File: config.mk
export PLATFORM = ihp-sg13g2
export DESIGN_NAME = input_conditioner
export DESIGN_NICKNAME = d
export VERILOG_FILES = /design/src/rtl/input_conditioner.sv
export SDC_FILE = /design/constraint.sdc
export NUM_CORES = 1
export LEC_CHECK = 0
export BUFFER_PORTS_ARGS = -buffer_cell sg13g2_buf_2
export CAP_MARGIN = 20
export CORE_MARGIN = 25
export CORE_UTILIZATION = 45
export CTS_CLUSTER_DIAMETER = 80
export DETAILED_ROUTE_END_ITERATION = 10
export HOLD_SLACK_MARGIN = 0.15
export PLACE_DENSITY_LB_ADDON = 0.1
export SYNTH_ARGS = -nofsm -noshare
export SYNTH_HDL_FRONTEND = slang
export SYNTH_SLANG_ARGS = --single-unit
File: constraint.sdc
create_clock -name clock -period 2 [get_ports clock]
set_clock_uncertainty 0.1 [all_clocks]
set_input_delay 0.1 -clock clock [delete_from_list [all_inputs] [get_ports clock]]
set_output_delay 0.1 -clock clock [all_outputs]
set_load 0.01 [all_outputs]
File: src/rtl/input_conditioner.sv
// input_conditioner: front-end for switch levels and push-buttons.
// Nine independent channels (7 levels + 2 buttons), each passing through a
// 2-flop synchronizer, a debounce counter and a stable register.
// Buttons additionally produce one-cycle registered strobes on a debounced
// rising edge.
// Optional feature: define PULSE_AUTOREPEAT_EN to emit repeat strobes every
// REPEAT_CYCLES cycles while a debounced button stays high.
module input_conditioner #(
  parameter int unsigned DEBOUNCE_CYCLES = 8,
  parameter int unsigned REPEAT_CYCLES   = 64
) (
  input  logic       clock,
  input  logic       reset,
  input  logic [6:0] raw_levels,
  input  logic [1:0] raw_buttons,
  output logic [6:0] levels,
  output logic       pulse_3,
  output logic       pulse_2,
  output logic       inputs_settled
);

  localparam int unsigned NCH = 9;
  localparam int unsigned BTN_BASE = 7;
  localparam int unsigned CW = $clog2(DEBOUNCE_CYCLES + 1);
  // The counter only needs to hold DEBOUNCE_CYCLES-1; reaching that value
  // with another mismatch commits the change, so the counter never wraps.
  localparam logic [CW-1:0] CNT_LAST = CW'(DEBOUNCE_CYCLES - 1);

  if (DEBOUNCE_CYCLES < 1 || DEBOUNCE_CYCLES > 255 ||
      REPEAT_CYCLES < 2 || REPEAT_CYCLES > 65535) begin : g_param_check
    $error("input_conditioner: parameter out of legal range");
  end

  logic [NCH-1:0]         raw_all;
  logic [NCH-1:0]         sync1_q, sync1_d;
  logic [NCH-1:0]         sync2_q, sync2_d;
  logic [NCH-1:0]         stable_q, stable_d;
  logic [NCH-1:0][CW-1:0] cnt_q, cnt_d;
  logic [1:0]             pulse_q, pulse_d;
  logic [1:0]             rise;
  logic                   settled;

  assign raw_all = {raw_buttons, raw_levels};

  // Synchronizer shift and per-channel debounce decision.
  always_comb begin
    sync1_d  = raw_all;
    sync2_d  = sync1_q;
    stable_d = stable_q;
    cnt_d    = '0;
    for (int unsigned ch = 0; ch < NCH; ch++) begin
      if (sync2_q[ch] != stable_q[ch]) begin
        if (cnt_q[ch] == CNT_LAST) begin
          stable_d[ch] = sync2_q[ch];
        end else begin
          cnt_d[ch] = cnt_q[ch] + CW'(1);
        end
      end
    end
  end

  // Debounced button rising edges, taken from the value being committed so
  // the strobe register loads on the same edge as the stable register.
  always_comb begin
    rise = stable_d[BTN_BASE +: 2] & ~stable_q[BTN_BASE +: 2];
  end

`ifdef PULSE_AUTOREPEAT_EN
  localparam int unsigned RW = $clog2(REPEAT_CYCLES);
  localparam logic [RW-1:0] REP_LAST = RW'(REPEAT_CYCLES - 1);

  logic [1:0][RW-1:0] rep_q, rep_d;

  // Strobe on press, then every REPEAT_CYCLES cycles while held.
  always_comb begin
    rep_d   = '0;
    pulse_d = rise;
    for (int unsigned b = 0; b < 2; b++) begin
      if (stable_q[BTN_BASE + b] && stable_d[BTN_BASE + b]) begin
        if (rep_q[b] == REP_LAST) begin
          pulse_d[b] = 1'b1;
        end else begin
          rep_d[b] = rep_q[b] + RW'(1);
        end
      end
    end
  end

  // Auto-repeat counters.
  always_ff @(posedge clock or posedge reset) begin
    if (reset) begin
      rep_q <= '0;
    end else begin
      rep_q <= rep_d;
    end
  end
`else
  // Single strobe per debounced press.
  always_comb begin
    pulse_d = rise;
  end
`endif

  // Quiet when nothing is in flight on any channel.
  always_comb begin
    settled = (sync2_q == stable_q);
    for (int unsigned ch = 0; ch < NCH; ch++) begin
      if (cnt_q[ch] != '0) begin
        settled = 1'b0;
      end
    end
  end

  // Channel state and strobe registers.
  always_ff @(posedge clock or posedge reset) begin
    if (reset) begin
      sync1_q  <= '0;
      sync2_q  <= '0;
      stable_q <= '0;
      cnt_q    <= '0;
      pulse_q  <= '0;
    end else begin
      sync1_q  <= sync1_d;
      sync2_q  <= sync2_d;
      stable_q <= stable_d;
      cnt_q    <= cnt_d;
      pulse_q  <= pulse_d;
    end
  end

  assign levels         = stable_q[6:0];
  assign pulse_2        = pulse_q[0];
  assign pulse_3        = pulse_q[1];
  assign inputs_settled = settled;

endmodule

==> flow_summary.yaml, run 1 <==
sta:
  rsz0062_at_grt: "false"
  finalHoldViolations: 0
  fanout_violations: 1
  tightestPinTransition_ns: 0.272
  max-slew-margin-rel_pct: 89.1
  finalSetupViolCount: 0
  period_share_pct: 78.1
  setup_tns_ns: 0
  fmax_mhz: 640
  slew_viol_final: 0
  min_period_ns: 1.56
synth:
  synth_xor_area_share_pct: 8.52
  yosysUniqueCellTypes: 13
  synthMuxAreaShare_pct: 3.55
  synth_compound_area_share_pct: 0
  ys_ff_latch: 65
  synth_area_um2: 4600
  synth_comb_area_leader: "simple AND/OR/NAND/NOR gates"
  syn_avg_cell_area_um2: 23.0
  ys.warnings.count: 1
  syn_nets: 211
  yosys.area_share.simple_pct: 17.2
  yosysSeqAreaShare_pct: 69.3
  syn_inst: 200
worst_setup_path:
  path_buf_inv: 1
  reg2reg_to: "stable_q[8]"
  cp_max_fo: 5
  ff2ff_setup_slack_ns: 1.11
  crit_chain: "nor4_1 -> nand4_1 -> nor4_2 -> buf_2"
  endpoint: "inputs_settled"
  end_kind: "primary output"
  r2r_cells: 3
  slowest_stage: "nor4_1"
  cpLargestDelayFamily: "simple AND/OR/NAND/NOR gates"
  cp-start-kind: "flop"
  slowest_delay_ns: 0.28
  regToRegStartpoint: "cnt_q[32]"
  arrival_ns: 1.36
  startpoint: "cnt_q[28]"
  cp.required_ns: 1.80
  criticalPathCategory: "reg2out"
  critical_path_depth: 4
placement:
  postPlaceCellArea_um2: 4810
  numPortBuffers: 20
  placedCellCount: 224
  hpwl_um: 4740
  globalplace.congestion: 0.464
clock_network:
  ctsResizeCount: 0
  htree_levels: 4
  cts_buffers: 17
  cts-root-buf: "buf_4"
  path_clk_slew_ns: 0.03
  clock-sinks: 65
  cts_tree: "built"
  clk_latency_ns: 0.33
  cts_buffer_depth: 2
route:
  wl_metal4_um: 18
  drt-pass1-iter-count: 3
  routed_via_density: 5.51
  ant_nets: 0
  vias: 1564
  drc: 0
  initialDrtViolationCount: 47
  wl_metal3_um: 2850
  routedWlPerCell_um: 23.4
  wl_metal2_um: 3770
  drt-total-wl_um: 6630
floorplan:
  die_x_um: 151
  fp.dieH_um: 151
  io_pins: 21
  n_tap_cell: 0
  num_rows: 26
  core_um2: 9860
  start_util_pct: 46.6
  die-area_um2: 22800
global_routing:
  grt_pass1_vias: 1714
  grt_max_degree: 17
  grt_pass1_wl_um: 10900
  antenna_found_initial: 0
  grt-ovfl-total: 0
  gr-usage-all-layers_pct: 4.46
power_and_ir_drop:
  total_power_uw: 3860
  p_int_uw: 3060
  pwr-share-seq_pct: 61.0
  clockPowerShare_pct: 25.8
  ir_worst_vdd_uv: 4470
  p_switching_uw: 804
  p_leak_uw: 0.297
  combPwrFrac_pct: 13.2
  netSwitchingFraction_pct: 20.8
  p_per_area_nw_per_um2: 673
cells_and_area:
  antenna_cells: 0
  final_cells: 284
  final_common_cell: "dfrbpq_1"
  final_cell_mix: "65 x dfrbpq_1, 45 x nor2_1, 28 x dlygate4sd3_1"
  final_area_um2: 5740
  synthToLayoutAreaGrowth_pct: 24.8
  nets: 282
  drive_above_1_share_pct: 15.1
hold_path:
  min-delay-path-class: "reg2reg"
flow_run:
  drv_cap: 0
status:
  outcome: "finished, violations left"
  violations: "fanout limit"
==> Yosys cell counts <==
master | count | share of area [%]
and4_1 | 1 | 0.32
buf_1 | 7 | 1.1
dfrbpq_1 | 65 | 69
inv_1 | 3 | 0.36
mux2_1 | 9 | 3.6
nand2_1 | 18 | 2.8
nand3_1 | 10 | 2.0
nand4_1 | 3 | 0.71
nor2_1 | 45 | 7.1
nor4_1 | 6 | 1.4
nor4_2 | 6 | 2.8
xnor2_1 | 18 | 5.7
xor2_1 | 9 | 2.8
==> final cells by class <==
cell class              count  area [um2]
flip-flops and latches     65        3180
fillers                   501        4120
inverters                   3        16.3
clock inverters            15        81.6
multi-input cells         125        1350
repair buffers             59         719
clock buffers              17         392
==> worst reg2reg max path, stage delays in order (launching register included) <==
cell and delay [ns]:
dfrbpq_1 0.24, nand3_1 0.15, nor2_1 0.10, mux2_1 0.18
==> state kept, by name, summed over array words and instances, names as in the netlist <==
signal	count
cnt_q	36
stable_q	9
sync1_q	9
sync2_q	9
pulse_q	2
==> power groups by stage <==
stage                     Combinational (uW)  Sequential, uW  Clock, uW
after floorplan                          373            2320          0
after global placement                   474            2360          0
after detailed placement                 482            2370          0
after CTS                                520            2360       1020
after global routing                     573            2390       1080
final                                    509            2350        997
==> how the worst min path moves through the flow <==
stage,cells past startpoint,end,slack (ns),startpoint
after floorplan,0,sync1_q[0],0.03,raw_levels[0]
after CTS,2,cnt_q[19],0.18,cnt_q[19]
final,2,cnt_q[19],0.18,cnt_q[19]
after global placement,0,sync2_q[5],0.08,sync1_q[5]
after global routing,1,pulse_q[0],0.20,stable_q[7]
after detailed placement,0,sync2_q[7],0.08,sync1_q[7]
==> cell families after synthesis <==
logic type             count (synthesis)
AND/OR/NAND/NOR                       89
flip-flops                            65
XOR/XNOR                              27
buffers and inverters                 10
multiplexers                           9
==> per-layer routing <==
layer | up-vias | part of all wire, % | track usage (%)
Metal1 | 872 | - | -
Metal2 | 688 | 57 | 11.3
Metal3 | 4 | 43 | 7.05
Metal4 | 0 | 0.27 | 0
Metal5 | - | 0 | 0
==> stage by stage <==
step	utilization [%]	hold WS (ns)	setup slack [ns]
after detailed placement	48.8	0.0842	0.784
after global placement	48.8	0.0837	0.872
after CTS	58.2	0.184	0.426
final	58.2	0.182	0.438
after floorplan	-	0.0322	0.455
after global routing	58.2	0.200	0.314
==> what timing repair did <==
action | 4_1_cts | 5_1_grt
endpoints found under the hold margin | 23 | 0
hold buffers | 28 | 0
setup buffers | 0 | 0
Note: power is estimated with default switching activity, not from simulation.
==> run 2, diff against run 1 <==
ABC_AREA = 1   (was unset)
clock period = 1.25 ns   (was 2 ns; I/O delays follow)
==> flow_summary.yaml, run 2 <==
status:
  outcome: "finished, violations left"
  violations: "fanout limit"
floorplan:
  core_um2: 9860
  num_rows: 26
  start_util_pct: 46.5
  die_x_um: 151
  io_pins: 21
  die-area_um2: 22800
  n_tap_cell: 0
  fp.dieH_um: 151
worst_setup_path:
  ff2ff_setup_slack_ns: 0.09
  cp.required_ns: 1.09
  startpoint: "stable_q[0]"
  cpLargestDelayFamily: "simple AND/OR/NAND/NOR gates"
  path_buf_inv: 2
  end_kind: "primary output"
  slowest_delay_ns: 0.19
  reg2reg_to: "cnt_q[2]"
  regToRegStartpoint: "sync2_q[0]"
  cp-start-kind: "flop"
  arrival_ns: 1.05
  criticalPathCategory: "reg2out"
  critical_path_depth: 7
  crit_chain: "xnor2_1 -> buf_1 -> nand2_2 -> nor2_2 -> nand3_1 -> nor2b_1 -> buf_2"
  slowest_stage: "dfrbpq_2"
  r2r_cells: 10
  cp_max_fo: 3
  endpoint: "inputs_settled"
placement:
  hpwl_um: 4340
  numPortBuffers: 20
  placedCellCount: 259
  globalplace.congestion: 0.442
sta:
  rsz0062_at_grt: "true"
  tightestPinTransition_ns: 0.215
  min_period_ns: 1.21
  finalHoldViolations: 0
  fin_hold_ws_ns: 0.156
  period_share_pct: 96.9
  finalSetupViolCount: 0
  fmax_mhz: 825
  fanout_violations: 1
  setup_tns_ns: 0
  max-slew-margin-rel_pct: 91.4
  slew_viol_final: 0
cells_and_area:
  final_cell_mix: "46 x dfrbpq_1, 34 x inv_1, 32 x nor2_1"
  final_common_cell: "dfrbpq_1"
  antenna_cells: 0
  nets: 339
  final_cells: 341
  largest_register_ff_count: 36
  synthToLayoutAreaGrowth_pct: 31.8
  drive_above_1_share_pct: 29.3
  top_register: "cnt_q"
global_routing:
  gr-usage-all-layers_pct: 4.49
  grt_pass1_vias: 1918
  grt_max_degree: 17
  grt_pass1_wl_um: 10900
  antenna_found_initial: 0
  grt-ovfl-total: 0
clock_network:
  path_clk_slew_ns: 0.03
  htree_levels: 4
  clk_latency_ns: 0.33
  clock-sinks: 65
  cts_buffers: 17
  cts_tree: "built"
  cts-root-buf: "buf_4"
  cts_buffer_depth: 2
route:
  drt-pass1-iter-count: 4
  routedWlPerCell_um: 19.0
  routed_via_density: 4.99
  drt-total-wl_um: 6490
  vias: 1703
  ant_nets: 0
  initialDrtViolationCount: 100
  drc: 0
synth:
  yosysUniqueCellTypes: 17
  ys_ff_latch: 65
  syn_inst: 235
  yosys.area.top_type_share_pct: 69.4
  ys_top_cells_by_area: "dfrbpq_1 69%, nor2_1 7.3%, nand2_1 5.2%"
  yosysSeqAreaShare_pct: 69.4
  yosysMostFrequentCell: "dfrbpq_1"
  synth_top_area_cell: "dfrbpq_1"
  ys.warnings.count: 1
  synth_area_um2: 4590
  synthFlopType: "dfrbpq_1"
  syn_avg_cell_area_um2: 19.5
  syn_nets: 246
  synth_common_cells: "65 x dfrbpq_1, 46 x nor2_1, 33 x nand2_1, 30 x inv_1, 12 x nor3_1"
flow_run:
  drv_cap: 0
power_and_ir_drop:
  clockPowerShare_pct: 24.9
  p_per_area_nw_per_um2: 1060
  p_switching_uw: 1350
  pwr-share-seq_pct: 57.9
  netSwitchingFraction_pct: 21.1
  p_leak_uw: 0.283
  p_int_uw: 5060
  ir_worst_vdd_uv: 9320
  combPwrFrac_pct: 17.1
hold_path:
  min-delay-path-class: "reg2reg"
run 2: cell types whose count changed in the layout (fill, tap and decap cells not counted), sizes merged, moves of 7 or more:
| cell | before | now |
|---|---|---|
| a21oi | 0 | 10 |
| buf | 48 | 70 |
| inv | 18 | 45 |
| nand2 | 18 | 34 |
| nand2b | 0 | 7 |
| nand3 | 10 | 1 |
| nor3 | 0 | 12 |
| nor4 | 12 | 0 |
| xnor2 | 18 | 9 |
| xor2 | 9 | 0 |
run 2: cell type report:
class	count	area, um2
Clock buffer	17	392
Sequential cell	65	3220
Clock inverter	15	81.6
Fill cell	499	3810
Multi-Input combinational cell	133	1280
Inverter	30	183
Timing Repair Buffer	81	889
run 2: worst register-to-register path: cells and delay by family, from the launching register on:
kind	cells	stage delay [ns]
compound gates	1	0.06
simple gates	1	0.12
buf+inv	7	0.47
flops	1	0.19
xor+xnor	1	0.10
run 2: metrics by stage:
stage | utilization [%] | instance area (um2) | setup WS [ns] | power [uW]
after floorplan | - | 4590 | 0.317 | 4260
after global placement | 48.8 | 4810 | 0.302 | 4500
after detailed placement | 48.8 | 4810 | 0.298 | 4500
after CTS | 59.9 | 5900 | 0.00103 | 6330
after global routing | 61.3 | 6050 | -0.0480 | 6750
final | 61.3 | 6050 | 0.0386 | 6410
run 2: logic make-up (layout without fill, tap and decap cells):
family / count (synthesis) / after routing / synth area share (%)
flip-flops: 65 / 65 / 69.4
XOR/XNOR: 9 / 9 / 2.85
AND/OR/NAND/NOR: 104 / 104 / 17.6
buffers and inverters: 37 / 143 / 4.67
AO/OA/AOI/OAI: 13 / 13 / 2.73
multiplexers: 7 / 7 / 2.77
run 2: how the worst min path moves through the flow:
stage,start,endpoint,depth (start not counted)
after global placement,raw_buttons[0],sync1_q[7],1
final,stable_q[8],pulse_q[1],1
after global routing,stable_q[8],pulse_q[1],1
after CTS,cnt_q[4],cnt_q[4],1
after floorplan,raw_levels[0],sync1_q[0],0
after detailed placement,raw_levels[1],sync1_q[1],1
run 2: power groups by stage:
stage	Sequential (uW)	Clock [uW]	Combinational [uW]
final	3710	1600	1100
after floorplan	3630	0	637
after global routing	3750	1740	1250
after detailed placement	3680	0	826
after global placement	3670	0	832
after CTS	3680	1640	1020
run 2: timing repair:
action                                 4_1_cts  5_1_grt
resized for setup                           13       42
hold buffers                                28        0
setup buffers                               18        6
pin swaps                                   12       19
endpoints found under the hold margin       31        0
setup endpoints to repair                    1        4
run 2: layer usage:
layer / vias to the layer above / GRT usage (%) / wire length, um
Metal1: 981 / - / -
Metal2: 718 / 11.9 / 3870
Metal3: 4 / 6.70 / 2600
Metal4: 0 / 0 / 13
Metal5: - / 0 / 0
